$ cat src/rtl/booth_seq_controller_if.sv
// =============================================================================
// booth_seq_controller_if : handshake, Booth-bit and strobe bundle between the
// multiplier top level (master) and the Booth sequencer (slave).  Rev 1.0
// =============================================================================
`default_nettype none

interface booth_seq_controller_if #(
    parameter int CNT_W = 6
);
    logic             start_i;
    logic             ack_i;
    logic [2:0]       booth_bits_i;
    logic             clr_o;
    logic             load_o;
    logic             rwe_A;
    logic             rwe_M;
    logic             rwe_Q;
    logic             rwe_Qlessbit;
    logic             out_res_A_e;
    logic             out_res_Q_e;
    logic             op_en_o;
    logic             op_neg_o;
    logic             op_dbl_o;
    logic             shift2_o;
    logic             busy_o;
    logic             done_o;
    logic [CNT_W-1:0] iter_cnt_o;
    logic [2:0]       state_o;

    modport master (
        output start_i, ack_i, booth_bits_i,
        input  clr_o, load_o, rwe_A, rwe_M, rwe_Q, rwe_Qlessbit,
               out_res_A_e, out_res_Q_e, op_en_o, op_neg_o, op_dbl_o,
               shift2_o, busy_o, done_o, iter_cnt_o, state_o
    );

    modport slave (
        input  start_i, ack_i, booth_bits_i,
        output clr_o, load_o, rwe_A, rwe_M, rwe_Q, rwe_Qlessbit,
               out_res_A_e, out_res_Q_e, op_en_o, op_neg_o, op_dbl_o,
               shift2_o, busy_o, done_o, iter_cnt_o, state_o
    );
endinterface

`default_nettype wire

$ cat src/rtl/booth_seq_controller.sv
// =============================================================================
// booth_seq_controller : sequencer for the shift-add Booth mantissa multiplier.
// Define RADIX4_EN for modified-Booth radix-4 (WIDTH/2 iterations).  Rev 1.0
// =============================================================================
`default_nettype none

module booth_seq_controller #(
    parameter int WIDTH = 24
) (
    input  wire logic              clk,
    input  wire logic              reset,
    booth_seq_controller_if.slave  bus
);

    localparam int CNT_W = $clog2(WIDTH) + 1;
`ifdef RADIX4_EN
    localparam int N_ITER = WIDTH / 2;
`else
    localparam int N_ITER = WIDTH;
`endif
    localparam logic [CNT_W-1:0] LAST_CNT = CNT_W'(N_ITER - 1);

`ifdef RADIX4_EN
    if (WIDTH % 2 != 0) begin : g_odd_width_check
        $error("booth_seq_controller: WIDTH must be even for radix-4");
    end
`endif

    typedef enum logic [2:0] {
        IDLE = 3'b000,
        LOAD = 3'b001,
        ITER = 3'b010,
        DONE = 3'b011
    } state_t;

    typedef struct packed {
        logic clr;
        logic load;
        logic rwe_a;
        logic rwe_m;
        logic rwe_q;
        logic rwe_qless;
        logic res_a;
        logic res_q;
        logic busy;
        logic done;
        logic shift2;
    } strobe_t;

    state_t           state;
    logic [CNT_W-1:0] iter_cnt;
    strobe_t          strobes;
    logic             op_en;
    logic             op_neg;
    logic             op_dbl;

    function automatic state_t next_state(input state_t cur, input logic start,
                                          input logic ack, input logic [CNT_W-1:0] cnt);
        state_t nxt;
        case (cur)
            IDLE:    nxt = start ? LOAD : IDLE;
            LOAD:    nxt = ITER;
            ITER:    nxt = (cnt == '0) ? DONE : ITER;
            DONE:    nxt = ack ? IDLE : DONE;
            default: nxt = IDLE;
        endcase
        return nxt;
    endfunction

    // Strobes are registered against the state being entered, so they line up
    // with the state register without a decode stage after the flops.
    function automatic strobe_t strobes_for(input state_t s);
        strobe_t f;
        f = '0;
        case (s)
            IDLE: f.clr = 1'b1;
            LOAD: begin
                f.load  = 1'b1;
                f.rwe_m = 1'b1;
                f.rwe_q = 1'b1;
                f.busy  = 1'b1;
            end
            ITER: begin
                f.rwe_a     = 1'b1;
                f.rwe_q     = 1'b1;
                f.rwe_qless = 1'b1;
                f.busy      = 1'b1;
`ifdef RADIX4_EN
                f.shift2    = 1'b1;
`endif
            end
            DONE: begin
                f.res_a = 1'b1;
                f.res_q = 1'b1;
                f.busy  = 1'b1;
                f.done  = 1'b1;
            end
            default: f = '0;
        endcase
        return f;
    endfunction

    always_ff @(posedge clk or posedge reset) begin
        if (reset) begin
            state    <= IDLE;
            iter_cnt <= '0;
            strobes  <= strobes_for(IDLE);
        end else begin
            state   <= next_state(state, bus.start_i, bus.ack_i, iter_cnt);
            strobes <= strobes_for(next_state(state, bus.start_i, bus.ack_i, iter_cnt));
            if (state == LOAD) begin
                iter_cnt <= LAST_CNT;
            end else if ((state == ITER) && (iter_cnt != '0)) begin
                iter_cnt <= iter_cnt - 1'b1;
            end
        end
    end

    always_comb begin
        op_en  = 1'b0;
        op_neg = 1'b0;
        op_dbl = 1'b0;
        if (state == ITER) begin
`ifdef RADIX4_EN
            case (bus.booth_bits_i)
                3'b001, 3'b010: op_en = 1'b1;
                3'b011: begin
                    op_en  = 1'b1;
                    op_dbl = 1'b1;
                end
                3'b100: begin
                    op_en  = 1'b1;
                    op_dbl = 1'b1;
                    op_neg = 1'b1;
                end
                3'b101, 3'b110: begin
                    op_en  = 1'b1;
                    op_neg = 1'b1;
                end
                default: op_en = 1'b0;
            endcase
`else
            case (bus.booth_bits_i[1:0])
                2'b01: op_en = 1'b1;
                2'b10: begin
                    op_en  = 1'b1;
                    op_neg = 1'b1;
                end
                default: op_en = 1'b0;
            endcase
`endif
        end
    end

`ifndef RADIX4_EN
    logic unused_q1;
    assign unused_q1 = bus.booth_bits_i[2];
`endif

    assign bus.clr_o        = strobes.clr;
    assign bus.load_o       = strobes.load;
    assign bus.rwe_A        = strobes.rwe_a;
    assign bus.rwe_M        = strobes.rwe_m;
    assign bus.rwe_Q        = strobes.rwe_q;
    assign bus.rwe_Qlessbit = strobes.rwe_qless;
    assign bus.out_res_A_e  = strobes.res_a;
    assign bus.out_res_Q_e  = strobes.res_q;
    assign bus.busy_o       = strobes.busy;
    assign bus.done_o       = strobes.done;
    assign bus.shift2_o     = strobes.shift2;
    assign bus.op_en_o      = op_en;
    assign bus.op_neg_o     = op_neg;
    assign bus.op_dbl_o     = op_dbl;
    assign bus.iter_cnt_o   = iter_cnt;
    assign bus.state_o      = state;

endmodule

`default_nettype wire

$ cat src/flat_wrapper.sv
// flat-port wrapper written by rule: the top's interface ports become plain ports
module booth_seq_controller_flat 
#(
    parameter int WIDTH = 24
)
  (clk, reset, bus_start_i, bus_ack_i, bus_booth_bits_i, bus_clr_o, bus_load_o, bus_rwe_A, bus_rwe_M, bus_rwe_Q, bus_rwe_Qlessbit, bus_out_res_A_e, bus_out_res_Q_e, bus_op_en_o, bus_op_neg_o, bus_op_dbl_o, bus_shift2_o, bus_busy_o, bus_done_o, bus_iter_cnt_o, bus_state_o);
  booth_seq_controller_if #(.CNT_W(($clog2(WIDTH) + 1))) bus_i ();
  input  wire logic clk;
  input  wire logic reset;
  input wire logic [$bits(bus_i.start_i)-1:0] bus_start_i;
  input wire logic [$bits(bus_i.ack_i)-1:0] bus_ack_i;
  input wire logic [$bits(bus_i.booth_bits_i)-1:0] bus_booth_bits_i;
  output wire logic [$bits(bus_i.clr_o)-1:0] bus_clr_o;
  output wire logic [$bits(bus_i.load_o)-1:0] bus_load_o;
  output wire logic [$bits(bus_i.rwe_A)-1:0] bus_rwe_A;
  output wire logic [$bits(bus_i.rwe_M)-1:0] bus_rwe_M;
  output wire logic [$bits(bus_i.rwe_Q)-1:0] bus_rwe_Q;
  output wire logic [$bits(bus_i.rwe_Qlessbit)-1:0] bus_rwe_Qlessbit;
  output wire logic [$bits(bus_i.out_res_A_e)-1:0] bus_out_res_A_e;
  output wire logic [$bits(bus_i.out_res_Q_e)-1:0] bus_out_res_Q_e;
  output wire logic [$bits(bus_i.op_en_o)-1:0] bus_op_en_o;
  output wire logic [$bits(bus_i.op_neg_o)-1:0] bus_op_neg_o;
  output wire logic [$bits(bus_i.op_dbl_o)-1:0] bus_op_dbl_o;
  output wire logic [$bits(bus_i.shift2_o)-1:0] bus_shift2_o;
  output wire logic [$bits(bus_i.busy_o)-1:0] bus_busy_o;
  output wire logic [$bits(bus_i.done_o)-1:0] bus_done_o;
  output wire logic [$bits(bus_i.iter_cnt_o)-1:0] bus_iter_cnt_o;
  output wire logic [$bits(bus_i.state_o)-1:0] bus_state_o;
  assign bus_i.start_i = bus_start_i;
  assign bus_i.ack_i = bus_ack_i;
  assign bus_i.booth_bits_i = bus_booth_bits_i;
  assign bus_clr_o = bus_i.clr_o;
  assign bus_load_o = bus_i.load_o;
  assign bus_rwe_A = bus_i.rwe_A;
  assign bus_rwe_M = bus_i.rwe_M;
  assign bus_rwe_Q = bus_i.rwe_Q;
  assign bus_rwe_Qlessbit = bus_i.rwe_Qlessbit;
  assign bus_out_res_A_e = bus_i.out_res_A_e;
  assign bus_out_res_Q_e = bus_i.out_res_Q_e;
  assign bus_op_en_o = bus_i.op_en_o;
  assign bus_op_neg_o = bus_i.op_neg_o;
  assign bus_op_dbl_o = bus_i.op_dbl_o;
  assign bus_shift2_o = bus_i.shift2_o;
  assign bus_busy_o = bus_i.busy_o;
  assign bus_done_o = bus_i.done_o;
  assign bus_iter_cnt_o = bus_i.iter_cnt_o;
  assign bus_state_o = bus_i.state_o;
  booth_seq_controller #(.WIDTH(WIDTH)) u_core (.clk(clk), .reset(reset), .bus(bus_i));
endmodule
$ cat config.mk
export PLATFORM = ihp-sg13g2
export DESIGN_NAME = booth_seq_controller_flat
export DESIGN_NICKNAME = d
export VERILOG_FILES = /design/src/rtl/booth_seq_controller_if.sv /design/src/rtl/booth_seq_controller.sv /design/src/flat_wrapper.sv
export SDC_FILE = /design/constraint.sdc
export NUM_CORES = 1
export LEC_CHECK = 0
export BUFFER_PORTS_ARGS = -buffer_cell sg13g2_buf_2
export CAP_MARGIN = 10
export CORE_AREA = 20 20 83 86
export DETAILED_ROUTE_END_ITERATION = 8
export DIE_AREA = 0 0 103 106
export HOLD_SLACK_MARGIN = 0.02
export PLACE_DENSITY_LB_ADDON = 0.12
export SYNTH_ARGS = -nofsm -noshare
export SYNTH_HDL_FRONTEND = slang
export SYNTH_SLANG_ARGS = --single-unit
$ cat constraint.sdc
create_clock -name clk -period 0.8 [get_ports clk]
set_input_delay 0.08 -clock clk [delete_from_list [all_inputs] [get_ports clk]]
set_output_delay 0.08 -clock clk [all_outputs]
set_load 0.05 [all_outputs]
==> results.json, run 1 <==
{
  "grt_usage_pct": 3.31,
  "synth_area_mm2": 0.00126,
  "multiInputGateArea_um2": 503,
  "hold_buffers": 0,
  "r2r-start": "u_core.bus.iter_cnt_o[0]$_DFFE_PP0P_",
  "ir_worst_vdd_v": 0.0165,
  "tightest_slew_ns": 0.182,
  "routedWlPerCell_um": 21.7,
  "cts_tree": "built",
  "fp.dieW_um": 103,
  "netlist-cell-type-count": 24,
  "place_inst": 109,
  "yosys_warnings": 1,
  "drt-initial-drc-count": 10,
  "p_int_w": 0.00221,
  "wl_metal2_um": 1380,
  "p_sw_share_pct": 39.8,
  "seq_area_um2": 697,
  "clock_latency_ns": 0.17,
  "drt-pass1-iter-count": 4,
  "crit_type": "reg2reg",
  "synth_seq_cells": 14,
  "drv_fanout": 0,
  "relSlewSlack_pct": 92.7,
  "drv_cap": 0,
  "via_per_inst": 4.80,
  "p_switching_w": 0.00146,
  "status": "finished with violations",
  "vias": 562,
  "ff2ff_setup_slack_ns": -0.02,
  "clock_path_buffers": 2,
  "leakage_nw": 137,
  "netlist_top_cells_area": "dfrbpq_1, nand3_1, buf_1",
  "crit-reg2reg-capture": "u_core.bus.iter_cnt_o[1]$_DFFE_PP0P_",
  "io-pin-count": 30,
  "core-area_mm2": 0.00377,
  "cts_sinks": 14,
  "slew_viol_final": 0,
  "dieArea_mm2": 0.0109,
  "fillers": 238,
  "portBuffers": 25,
  "reg2reg_depth": 4,
  "comb_power_share_pct": 54.8,
  "seqPwrFrac_pct": 39.3,
  "crit_chain": "nor4_2 > buf_2 > a21o_1 > o21ai_1",
  "drtAntennaViolNets": 0,
  "wl_metal3_um": 1150,
  "startpoint": "u_core.bus.iter_cnt_o[0]$_DFFE_PP0P_",
  "max_freq_mhz": 1220,
  "crit_path_top_delay_cell": "dfrbpq_2",
  "synth_top_cell_by_area": "dfrbpq_1",
  "worst_ep_arrival_time_ns": 0.88,
  "cts_buffers": 3,
  "remaining_drc_errors": 0,
  "critPathLaunchType": "flip-flop",
  "wl_um": 2540,
  "worstHoldPathType": "in2reg",
  "fin_crit_sh_pct": 103,
  "start_util_pct": 33.4,
  "setup_ws_ns": -0.0217,
  "holdPathEnd": "u_core.bus.load_o$_DFF_PP0_",
  "nNetsFinal": 125,
  "synth_top_area_share_pct": 54.4,
  "postSynthCellCount": 77,
  "area_growth_pct": 36.8,
  "die_h_um": 106,
  "drive_gt1_share_pct": 44.4,
  "end_kind": "flip-flop",
  "p_per_area_mw_per_mm2": 2130,
  "cts_root_buf": "buf_2",
  "layout_min_cycle_time_ns": 0.822,
  "violations": "negative setup slack",
  "setup_violations": 3,
  "worstHoldPathCells": 3,
  "crit_fanout": 6,
  "grt_overflow_total": 0,
  "dp_slack_ns": -0.00466,
  "grt_max_degree": 9,
  "cp.required_ns": 0.86,
  "synth_area_per_cell_um2": 16.4,
  "cts_htree_levels": 1,
  "rsz0062_at_grt": "yes",
  "skew_ns": 0.000963,
  "hold_viol": 0,
  "num_rows": 16,
  "tap_cells": 0,
  "synth-seq-area-share_pct": 54.4,
  "hpwl_um": 2090,
  "antenna_found_initial": 0,
  "clockPowerShare_pct": 5.9,
  "hold_start": "bus_start_i",
  "grt_pass1_wl_um": 3910,
  "antenna_cells": 0,
  "grt_pass1_vias": 570,
  "slowest_delay_ns": 0.21,
  "cts.clk_slew.worst_paths_ns": 0.07,
  "power.total_w": 0.00367,
  "dr_wl_metal4_um": 10,
  "place_congestion": 0.523,
  "layoutNonFillerInstCount": 117
}
## through the flow
stage	setup TNS (ns)	instance area (um2)	util, %	hold WS, ns
after floorplan	-0.251	1310	-	0.180
after global placement	0	1560	41.4	0.264
after detailed placement	-0.00466	1560	41.4	0.263
after CTS	-0.111	1650	43.7	0.0730
after global routing	-0.339	1730	45.7	0.0758
final	-0.0481	1730	45.7	0.0800
## power groups by stage
stage / clock network, W / logic (W) / registers, W
6_report: 0.000217 / 0.00201 / 0.00144
5_1_grt: 0.000243 / 0.00216 / 0.00146
4_1_cts: 0.000224 / 0.00186 / 0.00145
3_5_place_dp: 0 / 0.00176 / 0.00148
3_3_place_gp: 0 / 0.00175 / 0.00148
2_1_floorplan: 0 / 0.000812 / 0.00194
## worst max path at each step
stage / to / slack [ns] / cells past startpoint
after floorplan: bus_op_neg_o / -0.10 / 3
after global placement: u_core.bus.iter_cnt_o[3]$_DFFE_PP0P_ / 0.02 / 3
after detailed placement: u_core.bus.iter_cnt_o[3]$_DFFE_PP0P_ / -0.005 / 3
after CTS: bus_op_neg_o / -0.04 / 3
after global routing: u_core.bus.iter_cnt_o[1]$_DFFE_PP0P_ / -0.08 / 4
final: u_core.bus.iter_cnt_o[1]$_DFFE_PP0P_ / -0.02 / 4
## placed cells by master (no fill, tap or decap)
cell | Yosys | layout
mux2_1 | 1 | 1
and2_1 | 2 | 2
tielo | 1 | 3
or2_2 | 2 | 2
dfrbpq_1 | 14 | 8
and3_1 | 1 | 1
nand2b_2 | 0 | 1
o21ai_1 | 4 | 4
buf_8 | 0 | 4
a22oi_1 | 1 | 1
or3_1 | 1 | 1
a21o_1 | 4 | 4
inv_1 | 7 | 7
nor2_1 | 6 | 3
nand2_1 | 6 | 5
buf_4 | 1 | 2
buf_1 | 7 | 11
or2_1 | 2 | 2
nor3_2 | 0 | 2
xnor2_1 | 1 | 1
nand2_2 | 0 | 1
buf_2 | 0 | 29
nand3b_1 | 1 | 1
nand3_1 | 6 | 6
nand4_1 | 1 | 1
nor2b_2 | 0 | 1
nor2_2 | 0 | 3
nor4_2 | 1 | 1
nand2b_1 | 2 | 1
dfrbpq_2 | 0 | 6
nor2b_1 | 3 | 2
## routing by layer
| metal | part of all wire, % | GRT usage, % |
|---|---|---|
| Metal2 | 54 | 8.69 |
| Metal3 | 45 | 5.10 |
| Metal4 | 0.39 | 0 |
| Metal5 | 0 | 0 |
## sequential cells by signal, indices dropped and copies added (netlist names)
| signal | cells |
|---|---|
| u_core.bus.done_o | 1 |
| u_core.bus.rwe_Q | 1 |
| u_core.bus.iter_cnt_o | 6 |
| u_core.bus.rwe_A | 1 |
| u_core.bus.busy_o | 1 |
| u_core.bus.state_o | 2 |
| u_core.bus.load_o | 1 |
| u_core.bus.clr_o | 1 |
## logic make-up after synthesis
| kind of cell | count (synthesis) | synth area share (%) |
|---|---|---|
| other cells | 1 | 0.576 |
| mux | 1 | 1.44 |
| xor+xnor | 1 | 1.15 |
| compound gates | 9 | 7.77 |
| simple gates | 36 | 26.5 |
| flops | 14 | 54.4 |
| buf+inv | 15 | 8.20 |
## cells in the mapped netlist
cell type / number
buf_1: 7
nor4_2: 1
dfrbpq_1: 14
or2_2: 2
and3_1: 1
nand2_1: 6
nor2b_1: 3
xnor2_1: 1
inv_1: 7
nand3b_1: 1
nand4_1: 1
tielo: 1
nor3_1: 2
o21ai_1: 4
and2_1: 2
a22oi_1: 1
nand3_1: 6
mux2_1: 1
or3_1: 1
or2_1: 2
a21o_1: 4
buf_4: 1
nor2_1: 6
nand2b_1: 2
## layout make-up
class | instances | share of cell area [%]
tie cells | 3 | 1.26
flip-flops and latches | 14 | 40.4
repair buffers | 42 | 25.0
multi-input cells | 47 | 29.1
clock buffers | 4 | 2.00
inverters | 7 | 2.21
## critical path, delay by kind of cell, from the launching register on
family / cells / cell delay (ns)
DFF: 1 / 0.21
and+or+nand+nor: 1 / 0.14
buffers and inverters: 1 / 0.14
AOI/OAI and AO/OA: 2 / 0.24
## repair_timing
action                                  CTS  global route
gates cloned                              0             0
pin swaps                                 1             2
setup buffers                             2             2
resized for setup                         6            11
endpoints found under the setup margin    5            15
Note: power is estimated with default switching activity, not from simulation.
==> run 2, diff against run 1 <==
--- a/config.mk
+++ b/config.mk
@@ -11,5 +11,4 @@
 export DETAILED_ROUTE_END_ITERATION = 8
 export DIE_AREA = 0 0 103 106
-export HOLD_SLACK_MARGIN = 0.02
 export PLACE_DENSITY_LB_ADDON = 0.12
 export SYNTH_ARGS = -nofsm -noshare
==> constraint.sdc (replaced) <==
create_clock -name clk -period 0.8 [get_ports clk]
set_input_delay 0 -clock clk [delete_from_list [all_inputs] [get_ports clk]]
set_output_delay 0 -clock clk [all_outputs]
set_load 0.1 [all_outputs]
==> results.json, run 2 (synthesis results as in run 1) <==
{
  "status": "finished with violations",
  "violations": "negative setup slack",
  "place_congestion": 0.510,
  "critPathLaunchType": "flip-flop",
  "leakage_nw": 137,
  "grt_pass1_vias": 678,
  "reg2reg_depth": 4,
  "remaining_drc_errors": 0,
  "worst_ep_arrival_time_ns": 0.83,
  "crit-reg2reg-capture": "u_core.bus.iter_cnt_o[3]$_DFFE_PP0P_",
  "num_rows": 16,
  "layout_min_cycle_time_ns": 0.827,
  "slowest_delay_ns": 0.21,
  "seq_area_um2": 700,
  "crit_fanout": 3,
  "drt-pass1-iter-count": 4,
  "slew_viol_final": 0,
  "io-pin-count": 30,
  "p_per_area_mw_per_mm2": 2480,
  "cts_sinks": 14,
  "grt_max_degree": 9,
  "holdWs_ns": 0.0416,
  "grt_overflow_total": 0,
  "cts_tree": "built",
  "fp.dieW_um": 103,
  "layout_commonest_cell": "buf_2",
  "multiInputGateArea_um2": 490,
  "area_growth_pct": 38.6,
  "end_kind": "primary output",
  "cts_htree_levels": 1,
  "rsz0062_at_grt": "yes",
  "cts.clk_slew.worst_paths_ns": 0.08,
  "drv_cap": 0,
  "antenna_found_initial": 0,
  "grt_usage_pct": 3.54,
  "hold_viol": 0,
  "start_util_pct": 33.4,
  "worstHoldPathType": "in2reg",
  "ir_worst_vdd_v": 0.00893,
  "dieArea_mm2": 0.0109,
  "wl_um": 2570,
  "tap_cells": 0,
  "drt-initial-drc-count": 29,
  "drv_fanout": 0,
  "endpoint": "bus_op_neg_o",
  "max_freq_mhz": 1210,
  "drive_gt1_share_pct": 42.6,
  "crit_chain": "nand2b_1 > buf_2 > nor3_2 > buf_16",
  "setup_ws_ns": -0.0266,
  "clock_path_buffers": 2,
  "nNetsFinal": 123,
  "drtAntennaViolNets": 0,
  "hpwl_um": 2070,
  "crit_path_top_delay_cell": "dfrbpq_2",
  "grt_pass1_wl_um": 4150,
  "ff2ff_setup_slack_ns": -0.02,
  "dp_slack_ns": 0.0133,
  "routedWlPerCell_um": 22.3,
  "fillers": 233,
  "portBuffers": 25,
  "tightest_slew_ns": 0.217,
  "setup_violations": 3,
  "clock_latency_ns": 0.17,
  "die_h_um": 106,
  "hold_start": "bus_ack_i",
  "fin_crit_sh_pct": 103,
  "r2r-start": "u_core.bus.state_o[0]$_DFF_PP0_",
  "finalSetupTns_ns": -0.0539,
  "relSlewSlack_pct": 91.4,
  "core-area_mm2": 0.00377,
  "cts_buffers": 3,
  "cts_root_buf": "buf_2",
  "layout_common_cells": "buf_2, buf_1, dfrbpq_2",
  "crit_type": "reg2out",
  "antenna_cells": 0,
  "vias": 581,
  "cp.required_ns": 0.80,
  "skew_ns": 0.00422,
  "largest_reg_flops": 6,
  "via_per_inst": 5.05,
  "startpoint": "u_core.bus.state_o[0]$_DFF_PP0_"
}
-- run 2: cell types whose count changed in the layout (fill, tap and decap cells not counted), sizes merged --
cell,previous run,this run
buf,46,43
dlygate4sd3,0,1
-- run 2: metal layers --
layer	track usage, %	wire length [um]	part of all wire [%]	up-vias
Metal5	0	0	0	-
Metal4	0	0	0	0
Metal3	5.89	1230	48	0
Metal2	8.64	1340	52	249
Metal1	-	-	-	332
-- run 2: how the worst min path moves through the flow --
stage	cells after the start	slack, ns	end
2_1_floorplan	2	0.10	u_core.bus.load_o$_DFF_PP0_
3_3_place_gp	3	0.18	u_core.bus.load_o$_DFF_PP0_
3_5_place_dp	3	0.19	u_core.bus.load_o$_DFF_PP0_
4_1_cts	3	0.03	u_core.bus.done_o$_DFF_PP0_
5_1_grt	3	0.04	u_core.bus.done_o$_DFF_PP0_
6_report	3	0.04	u_core.bus.done_o$_DFF_PP0_
-- run 2: final cells by class --
| class | instances | share of cell area (%) |
|---|---|---|
| multi-input combinational | 47 | 28.0 |
| tie | 3 | 1.25 |
| sequential | 14 | 40.1 |
| inverter | 7 | 2.18 |
| timing repair buffer | 40 | 26.5 |
| clock buffer | 4 | 1.97 |
-- run 2: timing repair --
action,CTS,global route
setup endpoints to repair,4,18
pin swaps,2,1
hold buffers,1,0
hold endpoints to repair,1,0
setup buffers,4,1
gates resized for setup,2,8
-- run 2: power by group --
part	switching, W	internal [W]
clock	0.000133	0.0000893
sequential	0.000101	0.00136
combinational	0.00189	0.000759
-- run 2: worst max-delay path, delay by kind of cell (launching register included) --
family                 cells  cell delay [ns]
buffers and inverters      2             0.22
AND/OR/NAND/NOR            2             0.22
flip-flops                 1             0.21
-- run 2: stage by stage --
| step | instances | power, W | area, um2 | util, % |
|---|---|---|---|---|
| 3_3_place_gp | 106 | 0.00400 | 1630 | 43.1 |
| 2_1_floorplan | 79 | 0.00346 | 1320 | - |
| 3_5_place_dp | 106 | 0.00402 | 1630 | 43.1 |
| 6_report | 115 | 0.00434 | 1750 | 46.3 |
| 4_1_cts | 115 | 0.00430 | 1710 | 45.4 |
| 5_1_grt | 115 | 0.00455 | 1750 | 46.3 |
==> run 3, diff against run 2 <==
CELL_PAD_IN_SITES_DETAIL_PLACEMENT = 1   (was unset)
CELL_PAD_IN_SITES_GLOBAL_PLACEMENT = 1   (was unset)
clock period = 0.9 ns   (was 0.8 ns; I/O delays follow)
==> results.json, run 3 (synthesis results as in run 1) <==
{
  "ir_worst_vdd_v": 0.0111,
  "dpl_cell_area_mm2": 0.00149,
  "p_per_area_mw_per_mm2": 2290,
  "crit_type": "reg2reg",
  "leakage_nw": 135,
  "worstHoldPathType": "in2reg",
  "antenna_found_initial": 0,
  "cts_htree_levels": 1,
  "wl_um": 2650,
  "routedWlPerCell_um": 25.0,
  "layout_min_cycle_time_ns": 0.850,
  "num_rows": 16,
  "drtAntennaViolNets": 0,
  "cts_sinks": 14,
  "clock_path_buffers": 2,
  "dieArea_mm2": 0.0109,
  "drt-initial-drc-count": 16,
  "holdWs_ns": 0.0452,
  "fp.dieW_um": 103,
  "hold_viol": 0,
  "core-area_mm2": 0.00377,
  "slowest_delay_ns": 0.23,
  "finalSetupTns_ns": 0,
  "drt-pass1-iter-count": 4,
  "cp.required_ns": 0.98,
  "die_h_um": 106,
  "drv_cap": 0,
  "nNetsFinal": 114,
  "grt_max_degree": 9,
  "grt_pass1_vias": 624,
  "crit_chain": "nor4_2 > buf_2 > a21o_1 > o21ai_1",
  "power.total_w": 0.00365,
  "drive_gt1_share_pct": 43.4,
  "max_freq_mhz": 1180,
  "design_area_mm2": 0.00159,
  "wl_metal2_um": 1470,
  "area_growth_pct": 26.0,
  "fin_crit_sh_pct": 94.5,
  "portBuffers": 25,
  "clock_latency_ns": 0.18,
  "fillers": 276,
  "dr.max_layer_used": "Metal4",
  "cts_tree": "built",
  "slew_viol_final": 0,
  "skew_ns": 0.00278,
  "via_per_inst": 5.27,
  "end_kind": "flip-flop",
  "relSlewSlack_pct": 91.3,
  "setup_violations": 0,
  "critPathLaunchType": "flip-flop",
  "hpwl_um": 2140,
  "cts.clk_slew.worst_paths_ns": 0.08,
  "dr_wl_metal4_um": 5,
  "start_util_pct": 33.4,
  "io-pin-count": 30,
  "grt_overflow_total": 0,
  "remaining_drc_errors": 0,
  "wl_metal3_um": 1170,
  "crit_fanout": 6,
  "cts_root_buf": "buf_2",
  "layout_common_cells": "buf_2, dfrbpq_2, inv_1",
  "grt_pass1_wl_um": 4330,
  "antenna_cells": 0,
  "largest_reg_flops": 6,
  "tap_cells": 0,
  "tightest_slew_ns": 0.219,
  "cts_buffers": 3,
  "place_congestion": 0.510,
  "crit_path_top_delay_cell": "dfrbpq_2",
  "layout_commonest_cell": "buf_2",
  "vias": 559,
  "grt_usage_pct": 3.68,
  "drv_fanout": 0,
  "status": "complete, no violations",
  "worst_ep_arrival_time_ns": 0.93
}
## run 3: changes by cell type in the layout (fill, tap and decap cells not counted)
cell	previous run	this run
nor2b_2	0	1
nand2b_1	2	1
nor3_1	0	1
nor2_2	3	1
nor3_2	2	1
nor2_1	3	5
nor2b_1	3	2
buf_2	26	28
buf_4	4	2
buf_1	10	3
nand2b_2	0	1
buf_16	2	0
## run 3: path summary, 6_finish.rpt
path                                                      start                                   end  slack, ns  depth (start not counted)
setup / recovery           u_core.bus.iter_cnt_o[1]$_DFFE_PP0P_  u_core.bus.iter_cnt_o[1]$_DFFE_PP0P_       0.05                          4
hold / removal                                        bus_ack_i           u_core.bus.done_o$_DFF_PP0_       0.05                          3
setup reg to reg           u_core.bus.iter_cnt_o[1]$_DFFE_PP0P_  u_core.bus.iter_cnt_o[1]$_DFFE_PP0P_       0.05                          4
hold reg to reg            u_core.bus.iter_cnt_o[5]$_DFFE_PP0P_  u_core.bus.iter_cnt_o[5]$_DFFE_PP0P_       0.32                          1
max in group asynchronous                                 reset           u_core.bus.load_o$_DFF_PP0_       0.58                          3
min in group asynchronous                                 reset  u_core.bus.iter_cnt_o[4]$_DFFE_PP0P_       0.14                          2
## run 3: per-layer routing
layer   up-vias  track usage, %
Metal1      311               -
Metal2      246            9.75
Metal4        0               0
Metal5        -               0
Metal3        2            5.60
## run 3: power breakdown
group / switching, W / total, W / internal, W
Combinational: 0.00157 / 0.00207 / 0.000500
Clock: 0.000128 / 0.000208 / 0.0000796
Sequential: 0.000155 / 0.00137 / 0.00121
Total: 0.00185 / 0.00365 / 0.00179
## run 3: timing repair
action,in CTS,in global routing
endpoints found under the hold margin,1,0
endpoints found under the setup margin,2,10
pin swaps,1,1
hold buffers,1,0
gates resized for setup,3,2
setup buffers,0,3
## run 3: final cells by class
type,count,area [um2],area share [%]
multi-input cells,47,484,30.5
flip-flops and latches,14,700,44.1
inverters,7,38.1,2.40
tie cells,3,21.8,1.37
repair buffers,31,310,19.5
clock buffers,4,34.5,2.17
## run 3: worst max-delay path, delay by kind of cell, from the launching register on
kind / cells / cell delay (ns)
AOI/OAI and AO/OA: 2 / 0.20
DFF: 1 / 0.23
and+or+nand+nor: 1 / 0.18
buffers and inverters: 1 / 0.14
## run 3: through the flow
step                      utilization [%]  setup WS (ns)  instances
after global placement               39.4         0.0593         98
after global routing                 42.1        -0.0123        106
after CTS                            41.3        0.00930        103
after detailed placement             39.4         0.0563         98
final                                42.1         0.0495        106
after floorplan                         -         -0.230         79
